File: src/rtl/fetch_unit.sv
// fetch_unit: instruction fetch stage with a single branch delay slot.
//   Holds the fetch PC, the F/D pipeline register and a running count of
//   instructions committed into F/D. Redirects come from the control
//   transfer currently in D and take effect on the next unstalled edge.
// Ports:
//   clk, reset        clock, asynchronous active-high reset
//   stall             hold PC, F/D register and fetch counter
//   npc_op            next-PC select for the instruction in D
//   cmp_zero          D-stage comparator "equal"
//   cmp_overflow      D-stage comparator signed-add overflow
//   d_imm16, d_imm26  branch offset / jump index of the instruction in D
//   d_rs_val          forwarded rs value (JR target)
//   im_instr          instruction memory data for pc_f
//   pc_f              fetch address
//   instr_d, pc_d     F/D register contents
//   taken_d           combinational: D-stage transfer taken
//   fetch_cnt         instructions committed into F/D since reset
module fetch_unit (
  input  logic        clk,
  input  logic        reset,
  input  logic        stall,
  input  logic [2:0]  npc_op,
  input  logic        cmp_zero,
  input  logic        cmp_overflow,
  input  logic [15:0] d_imm16,
  input  logic [25:0] d_imm26,
  input  logic [31:0] d_rs_val,
  input  logic [31:0] im_instr,
  output logic [31:0] pc_f,
  output logic [31:0] instr_d,
  output logic [31:0] pc_d,
  output logic        taken_d,
  output logic [31:0] fetch_cnt
);

  localparam int unsigned XLEN     = 32;
  localparam int unsigned IMM16_W  = 16;
  localparam int unsigned SEXT_W   = XLEN - IMM16_W - 2;
  localparam logic [XLEN-1:0] RESET_PC = 32'h0000_3000;
  localparam logic [XLEN-1:0] INSTR_BYTES = 32'd4;

  localparam logic [2:0] NPC_SEQ   = 3'd0;
  localparam logic [2:0] NPC_BEQ   = 3'd1;
  localparam logic [2:0] NPC_BIOAL = 3'd2;
  localparam logic [2:0] NPC_J     = 3'd3;
  localparam logic [2:0] NPC_JR    = 3'd4;

  logic [XLEN-1:0] seq_pc;
  logic [XLEN-1:0] br_target;
  logic [XLEN-1:0] j_target;
  logic [XLEN-1:0] redirect_pc;
  logic [XLEN-1:0] next_pc;

  // Candidate next-PC values; all arithmetic is modulo 2^32.
  always_comb begin
    seq_pc    = pc_f + INSTR_BYTES;
    br_target = pc_d + INSTR_BYTES
              + {{SEXT_W{d_imm16[IMM16_W-1]}}, d_imm16, 2'b00};
    j_target  = {pc_d[31:28], d_imm26, 2'b00};
  end

  // Taken decision and target select for the transfer sitting in D.
  // Codes 5-7 fall through to sequential.
  always_comb begin
    taken_d     = 1'b0;
    redirect_pc = seq_pc;
    case (npc_op)
      NPC_SEQ: begin
        taken_d     = 1'b0;
        redirect_pc = seq_pc;
      end
      NPC_BEQ: begin
        taken_d     = cmp_zero;
        redirect_pc = br_target;
      end
      NPC_BIOAL: begin
        taken_d     = cmp_overflow;
        redirect_pc = br_target;
      end
      NPC_J: begin
        taken_d     = 1'b1;
        redirect_pc = j_target;
      end
      NPC_JR: begin
        taken_d     = 1'b1;
        redirect_pc = d_rs_val;
      end
      default: begin
        taken_d     = 1'b0;
        redirect_pc = seq_pc;
      end
    endcase
  end

  always_comb begin
    next_pc = taken_d ? redirect_pc : seq_pc;
  end

  // PC, F/D register and counter; stall freezes everything, so a stalled
  // transfer is simply re-evaluated with fresh compare inputs next cycle.
  always_ff @(posedge clk or posedge reset) begin
    if (reset) begin
      pc_f      <= RESET_PC;
      instr_d   <= '0;
      pc_d      <= '0;
      fetch_cnt <= '0;
    end else if (!stall) begin
      pc_f      <= next_pc;
      instr_d   <= im_instr;
      pc_d      <= pc_f;
      fetch_cnt <= fetch_cnt + 32'd1;
    end
  end

endmodule

File: config.mk
export PLATFORM = ihp-sg13g2
export DESIGN_NAME = fetch_unit
export DESIGN_NICKNAME = d
export VERILOG_FILES = /design/src/rtl/fetch_unit.sv
export SDC_FILE = /design/constraint.sdc
export NUM_CORES = 1
export LEC_CHECK = 0
export BUFFER_PORTS_ARGS = -buffer_cell sg13g2_buf_1
export CAP_MARGIN = 20
export CORE_MARGIN = 20
export CORE_UTILIZATION = 50
export CTS_BUF_LIST = sg13g2_buf_16
export DETAILED_ROUTE_END_ITERATION = 8
export MAX_ROUTING_LAYER = Metal4
export PLACE_DENSITY = 0.75
export SYNTH_ARGS = -nofsm -noshare
export SYNTH_HDL_FRONTEND = slang
export SYNTH_SLANG_ARGS = --single-unit
File: constraint.sdc
create_clock -name clk -period 4.2 [get_ports clk]
set_clock_uncertainty 0.2 [all_clocks]
set_input_delay 0.63 -clock clk [delete_from_list [all_inputs] [get_ports clk]]
set_output_delay 0.63 -clock clk [all_outputs]
set_load 0.02 [all_outputs]
### Yosys cells after proc, flatten, opt, wreduce, memory -nomap -nowiden

Cells that the tools add are included.

| cells by class | value |
|---|---|
| reductions and logical operators | 2 |
| eq/ne operators | 4 |
| muxes and demuxes | 3 |
| add/sub/neg operators | 4 |

Operators by type and width:

| kind | number |
|---|---|
| $pmux 32 s3 | 1 |
| $add 32x3->32 const B | 2 |
| $add 32x1->32 const B | 1 |
| $add 32x32->32 | 1 |
| $mux 32 | 1 |
| $eq 3x2->1 const B | 2 |
| $reduce_or 2->1 | 2 |
| $eq 3x1->1 const B | 1 |
| $eq 3x3->1 const B | 1 |
| $pmux 1 s3 | 1 |

| storage, ports and cells | value |
|---|---|
| flip-flop bits (word level) | 128 |
| output and inout port bits | 129 |
| input bits | 114 |
| logic and storage cells | 17 |

### Longest topological paths before layout

Gate-level depths: netlist (run 1).

| logic depth | value |
|---|---|
| depth after elaboration | 4 |
| gate-level depth with buffers | 13 |

### Worst setup path after synthesis (run 1)

Ideal clock, no wire load.

| timing | value |
|---|---|
| path type | in2reg |
| start point | in stall |
| end point | reg fetch_cnt[31] |
| required time | 3.876 ns |
| path buffers | 3 |
| arrival | 2.270 ns |
| cell stages on the path | 12 |
| path slack | 1.606 ns |
| library setup time | 0.124 ns |
| cell sequence | buf_8 nor2b_2 and4_1 buf_2 nand4_1 or4_1 nor4_2 and4_1 buf_8 and4_1 nand2_2 xnor2_1 |

RTL lines:

| element | line | RTL |
|---|---|---|
| start: declaration | 21 | `input logic stall,` |
| end signal: assignment | 111 | `fetch_cnt <= fetch_cnt + 32'd1;` |
| end: declaration | 33 | `output logic [31:0] fetch_cnt` |

### Worst setup path in the final report (run 1)

| timing | value |
|---|---|
| start point | in d_imm16[13] |
| end point | reg pc_f[20] |

| between the ends | value |
|---|---|
| cells in the longest elaborated chain, start to end | 3 |

RTL lines:

| element | line | RTL |
|---|---|---|
| start: declaration | 25 | `input logic [15:0] d_imm16,` |
| $add 32x32->32 | 58 | `+ {{SEXT_W{d_imm16[IMM16_W-1]}}, d_imm16, 2'b00};` |
| $pmux 32 s3 | 67 | `case (npc_op)` |
| $mux 32 | 96 | `next_pc = taken_d ? redirect_pc : seq_pc;` |
| end signal: assignment | 108 | `pc_f <= next_pc;` |
| end: declaration | 29 | `output logic [31:0] pc_f,` |

No other way between the ends.
A chain may end at the register's enable or synchronous reset.

==> results of run 1 <==
-- routing by layer --
metal | vias up | share of wire | routed length (um)
Metal5 | - | 0 | 0
Metal4 | 0 | 0.032 | 1190
Metal3 | 196 | 0.48 | 18200
Metal2 | 3749 | 0.49 | 18500
Metal1 | 4054 | - | -
-- critical path, delay by kind of cell --
kind                      cells  cell delay, ns
muxes                         3            0.56
and+or+nand+nor               2            0.49
xor gates and xnor gates      1            0.28
AOI/OAI and AO/OA             3            0.68
buffers and inverters         1            0.11
-- through the flow --
stage                     hold slack (ns)  area [sq um]
after floorplan                    0.0886         14900
after global placement             0.0691         16500
after detailed placement           0.0744         16500
after CTS                          0.0771         18700
after global routing               0.0851         18700
final                              0.0737         18700
-- synth_stat cells --
cell type and number:
a21o_1 18, a21oi_1 60, a221oi_1 27, a22oi_1 32, and2_1 31, and3_1 14, and4_1 15, buf_1 75
buf_2 10, buf_8 2, dfrbpq_1 128, inv_1 45, mux2_1 58, nand2_1 102, nand2_2 1, nand2b_1 16
nand3_1 34, nand3b_1 4, nand4_1 14, nor2_1 52, nor2_2 1, nor2b_1 10, nor2b_2 1, nor3_1 20
nor4_1 16, nor4_2 2, o21ai_1 83, or2_1 19, or3_1 2, or4_1 8, xnor2_1 52, xor2_1 20
-- where the power goes --
| part | internal (W) | switching [W] |
|---|---|---|
| Combinational | 0.000414 | 0.000631 |
| Sequential | 0.00193 | 0.000188 |
| Clock | 0.00169 | 0.000556 |
| Total | 0.00403 | 0.00137 |
-- worst paths after layout --
check | cells past startpoint | slack [ns] | startpoint | end
max in group asynchronous | 6 | 2.33 | reset | instr_d[14]$_DFFE_PP0N_
worst min-delay path | 1 | 0.07 | fetch_cnt[31]$_DFFE_PP0N_ | fetch_cnt[31]$_DFFE_PP0N_
worst min register to register | 1 | 0.07 | fetch_cnt[31]$_DFFE_PP0N_ | fetch_cnt[31]$_DFFE_PP0N_
min in group asynchronous | 2 | 0.49 | reset | fetch_cnt[7]$_DFFE_PP0N_
worst max register to register | 10 | 1.60 | pc_d[11]$_DFFE_PP0N_ | pc_f[20]$_DFFE_PP0N_
worst max-delay path | 10 | 1.39 | d_imm16[13] | pc_f[20]$_DFFE_PP0N_
-- kinds of logic after synthesis --
family | Yosys count | share of synthesized area
multiplexers | 58 | 0.0709
XOR/XNOR | 72 | 0.0704
AO/OA/AOI/OAI | 220 | 0.153
buffers and inverters | 132 | 0.0624
AND/OR/NAND/NOR | 362 | 0.222
flip-flops | 128 | 0.422
-- registers in the layout (all words and copies together), names as in the netlist --
register   count
instr_d       32
fetch_cnt     32
pc_d          32
pc_f          32
-- final cells by class --
type                       instances  area, sq um  share of cell area
multi-input combinational        712         7650               0.410
timing repair buffer             316         2290               0.123
sequential                       128         6270               0.336
inverter                          45          245              0.0131
clock buffer                      49         2220               0.119
==> metrics.cfg, run 1 <==
[layout]
drive_above_1_share = 0.0432
layout.cells.non_filler = 1250
syn2layout_area_growth_pct = 25.8
mostFrequentLayoutCell = buf_1
final_nets = 1366
mostFrequentLayoutCells = buf_1, dfrbpq_1, nand2_1
fillers = 1374
final_core_util = 0.654
antenna_cells = 0

[cts]
cts_tree = built
ctsHoldBuffers = 0
clock_sinks = 128
htreeDepth = 5
cts.clk_slew.worst_paths_ns = 0.02
cts_root_buf = buf_16
postCtsResizedCells = 0
cts_setup_buffers = 0
clk_path_buf_depth = 3
cts_buffers = 49
clk_latency_ns = 0.29

[die]
die_h_um = 212
rows = 44
dieWidth_um = 212
core_area_sq_um = 28600
die-area_sq_um = 45100
io_pins = 243
initial_core_util = 0.520
taps = 0

[worst_setup_path]
cp.arrival_ns = 2.76
cp_cell_sequence = buf_1, xor2_1, mux2_1, mux2_1, or4_1, a221oi_1, nor2_1, a221oi_1, mux2_1, a21oi_1
crit_path_end_kind = flop
cpPeakStageDelay_ns = 0.39
critPathRequiredTime_ns = 4.15
start_kind = primary input
path_class = primary input to flop
path_max_fanout = 8
critical_path.slowest_cell = a221oi_1
crit_top_cell = mux2_1

[grt]
first_global_vias = 8008
grt.total_usage = 0.153
grtUsagemetal2 = 0.263
grt_pass1_wl_mm = 57.2
use_metal4 = 0.00374
grt.overflow.total = 0
antenna_found_initial = 0
grt_max_degree = 17
busiest_layer = Metal2
grt_util_metal3 = 0.184

[timing]
hold_viol = 0
drv_fanout = 1
drv_slew = 0
period_needed_ns = 2.81
fin_ws_ns = 1.39
rsz0062_at_grt = false
max_slew_margin = 0.761
max_freq_mhz = 356
timing.setup.tns_ns = 0
tightest_slew_ns = 0.600
finalCritPeriodShare = 0.669
setup_violations = 0

[power]
vdd_drop_max_v = 0.00866
power_density_nw_per_um2 = 289
power_w = 0.00540
power.leakage_nw = 758

[run_status]
status = finished, violations left
violations = fanout limit

[synthesis]
yosys.area.top_type = dfrbpq_1
ys_seq_elements = 128
synth_fp_nets = 1086
yosys-top-cells-area = dfrbpq_1, mux2_1, xnor2_1
syn_area_sq_um = 14900
synth_top_area_share = 0.422
seq_area_frac_synth = 0.422
synth.distinct_cells = 32
avgSynthCellArea_sq_um = 15.3
synth.yosys.warnings = 1
netlist_instances = 972

[place]
preCtsSetupSlack_ns = 1.16
place_hpwl_mm = 29.6
port_buffers = 242
place_congestion = 0.753
dp.cells = 1201

[routing]
drcViolationCount = 0
wl_per_cell_um = 30.3
drtIter0Drc = 460
vias = 7999
routed_wl_mm = 37.9
dr.pass1.iters = 4
postRouteAntennaNets = 0
viasPerCell = 6.40

[run]
drv_cap = 0

[worst_hold_path]
min_path_type = flop to flop

(Power assumes the default switching activity.)
==> inputs of run 2 (changes only) <==
ABC_AREA = 1   (was unset)
CORE_UTILIZATION = 48   (was 50)
PLACE_DENSITY = 0.77   (was 0.75)
clock period = 2.27 ns   (was 4.2 ns; I/O delays follow)
==> metrics.cfg, run 2 <==
[timing]
period_needed_ns = 2.88
rsz0062_at_grt = true  ; was false
drv_slew = 0  ; unchanged
timing.setup.tns_ns = -5.51  ; was 0 ns
tightest_slew_ns = 0.330  ; was 0.600 ns
drv_fanout = 1  ; unchanged
hold_viol = 0  ; unchanged
fin_ws_ns = -0.610  ; was 1.39 ns
max_freq_mhz = 347
max_slew_margin = 0.868  ; was 0.761
setup_violations = 18  ; was 0
finalCritPeriodShare = 1.27

[synthesis]
synth_top_area_share = 0.469  ; was 0.422
synth.distinct_cells = 29  ; was 32
yosys-top-cells-area = dfrbpq_1, o21ai_1, nand2_1  ; was dfrbpq_1, mux2_1, xnor2_1
ys.flop_type = dfrbpq_1  ; unchanged
synth.yosys.warnings = 1  ; unchanged
synth_most_common_cell = dfrbpq_1  ; unchanged
avgSynthCellArea_sq_um = 14.8  ; was 15.3 sq um
synth_fp_nets = 1016  ; was 1,086
seq_area_frac_synth = 0.469  ; was 0.422
ys_top_cells_by_count = dfrbpq_1, nand2_1, o21ai_1  ; unchanged
syn_area_sq_um = 13400  ; was 14,900 sq um
yosys.area.top_type = dfrbpq_1  ; unchanged
ys_seq_elements = 128  ; unchanged
netlist_instances = 902  ; was 972

[layout]
mostFrequentLayoutCell = buf_1  ; unchanged
fin_area_sq_um = 19300  ; was 18,700 sq um
antenna_cells = 0  ; unchanged
final_nets = 1533  ; was 1,366
final_core_util = 0.712  ; was 0.654
mostFrequentLayoutCells = buf_1, dfrbpq_1, o21ai_1  ; was buf_1, dfrbpq_1, nand2_1
drive_above_1_share = 0.107  ; was 0.0432
fillers = 1249  ; was 1,374
layout.cells.non_filler = 1417  ; was 1,250
syn2layout_area_growth_pct = 43.9  ; was 25.8%

[cts]
cts_root_buf = buf_16  ; unchanged
clk_path_buf_depth = 3  ; unchanged
htreeDepth = 5  ; unchanged
cts.clk_slew.worst_paths_ns = 0.02  ; about the same
clk_latency_ns = 0.29  ; about the same
cts_buffers = 49  ; unchanged
cts_tree = built  ; unchanged
clock_sinks = 128  ; unchanged
ctsHoldBuffers = 0  ; unchanged

[power]
power_density_nw_per_um2 = 492  ; was 289 nW/um^2
vdd_drop_max_v = 0.0359  ; was 0.00866 V
power.leakage_nw = 647  ; was 758 nW

[grt]
grt.total_usage = 0.167  ; was 0.153
first_global_vias = 8262  ; was 8,008
grt_max_degree = 17  ; unchanged
antenna_found_initial = 0  ; unchanged
grt_pass1_wl_mm = 58.6  ; was 57.2 mm
grt.overflow.total = 0  ; unchanged

[worst_setup_path]
critPathRequiredTime_ns = 2.24  ; was 4.15 ns
path_buf_inv = 5  ; was 1
crit_path_end_kind = flop  ; unchanged
critical_path.slowest_cell = dfrbpq_2  ; was a221oi_1
crit_family = simple AND/OR/NAND/NOR gates  ; was compound AO/OA/AOI/OAI gates
cpPeakStageDelay_ns = 0.18  ; was 0.39 ns
path_class = flop to flop  ; was primary input to flop
rrSetupSlack_ns = -0.61  ; was 1.60 ns
crit_top_cell = nand2_2  ; was mux2_1
start_kind = flop  ; was primary input
path_max_fanout = 2  ; was 8
cp.arrival_ns = 2.85  ; was 2.76 ns

[routing]
dr.pass1.iters = 7  ; was 4
metal4_length_mm = 2.08  ; was 1.19 mm
drcViolationCount = 0  ; unchanged
wl_metal2_mm = 19.6  ; was 18.5 mm
dr_wl_metal3_mm = 15.7  ; was 18.2 mm
wl_per_cell_um = 26.4  ; was 30.3 um
viasPerCell = 5.78  ; was 6.40
vias = 8192  ; was 7,999
drtIter0Drc = 597  ; was 460
postRouteAntennaNets = 0  ; unchanged
routed_wl_mm = 37.4  ; was 37.9 mm

[die]
io_pins = 243  ; unchanged
core_area_sq_um = 27100  ; was 28,600 sq um
die_h_um = 207  ; was 212 um
rows = 43  ; was 44
taps = 0  ; unchanged
initial_core_util = 0.494  ; was 0.520
die-area_sq_um = 42800  ; was 45,100 sq um
dieWidth_um = 207  ; was 212 um

[place]
place_congestion = 0.769  ; was 0.753
dp.cells = 1301  ; was 1,201
place_area_sq_um = 16400  ; was 16,500 sq um
preCtsSetupSlack_ns = -0.535  ; was 1.16 ns
port_buffers = 242  ; unchanged
place_hpwl_mm = 27.2  ; was 29.6 mm

[run_status]
violations = fanout limit, setup timing  ; was fanout limit
status = finished, violations left  ; unchanged

[run]
drv_cap = 0  ; unchanged

[worst_hold_path]
min_path_type = primary input to flop  ; was flop to flop

## run 2: changes by cell type after synthesis, moves of 23 or more
cell and delta:
inv_1 +57, nand3_1 +47, buf_1 -41, o21ai_1 +29
and2_1 -25, a21oi_1 -24, a221oi_1 -24, mux2_1 -23
## run 2: where the power goes
group          internal [W]  switching (W)  total (W)
clock network       0.00312        0.00102    0.00414
logic              0.000672        0.00102    0.00169
registers           0.00344       0.000207    0.00365
total               0.00723        0.00225    0.00948
## run 2: final cells by class
class	instances	area (sq um)	share of cell area
repair buffers	502	3770	0.196
flip-flops and latches	128	6280	0.326
multi-input cells	631	6390	0.332
inverters	107	608	0.0315
clock buffers	49	2220	0.115
## run 2: worst paths after layout
check | endpoint | cells after the start | start
min in group asynchronous | fetch_cnt[3]$_DFFE_PP0N_ | 3 | reset
hold / removal | instr_d[25]$_DFFE_PP0N_ | 2 | im_instr[25]
hold reg to reg | fetch_cnt[31]$_DFFE_PP0N_ | 1 | fetch_cnt[31]$_DFFE_PP0N_
setup reg to reg | pc_f[31]$_DFFE_PP0N_ | 33 | pc_f[3]$_DFFE_PP0N_
setup / recovery | pc_f[31]$_DFFE_PP0N_ | 33 | pc_f[3]$_DFFE_PP0N_
max in group asynchronous | pc_f[6]$_DFFE_PP0N_ | 4 | reset
## run 2: repair_timing
action / in CTS / in global routing
gates resized for setup: 11 / 42
setup buffers: 152 / 33
pin swaps: 24 / 34
setup endpoints to repair: 13 / 26
## run 2: metrics by stage
stage / total power, W / hold WS (ns)
3_5_place_dp: 0.00518 / 0.0706
2_1_floorplan: 0.00457 / 0.0865
6_report: 0.00948 / 0.0436
3_3_place_gp: 0.00515 / 0.0736
5_1_grt: 0.00982 / 0.0153
4_1_cts: 0.00950 / 0.0116
## run 2: logic make-up (layout without fill, tap and decap cells)
kind of cell           Yosys count  after routing  share of synthesized area
AND/OR/NAND/NOR                337            337                      0.211
AO/OA/AOI/OAI                  195            195                      0.140
buffers and inverters          143            658                     0.0640
flip-flops                     128            128                      0.469
XOR/XNOR                        64             64                     0.0694
multiplexers                    35             35                     0.0475
## run 2: layer usage
layer / part of all wire / GRT usage
Metal2: 0.52 / 0.306
Metal4: 0.056 / 0.0164
Metal3: 0.42 / 0.176
Metal5: 0 / -
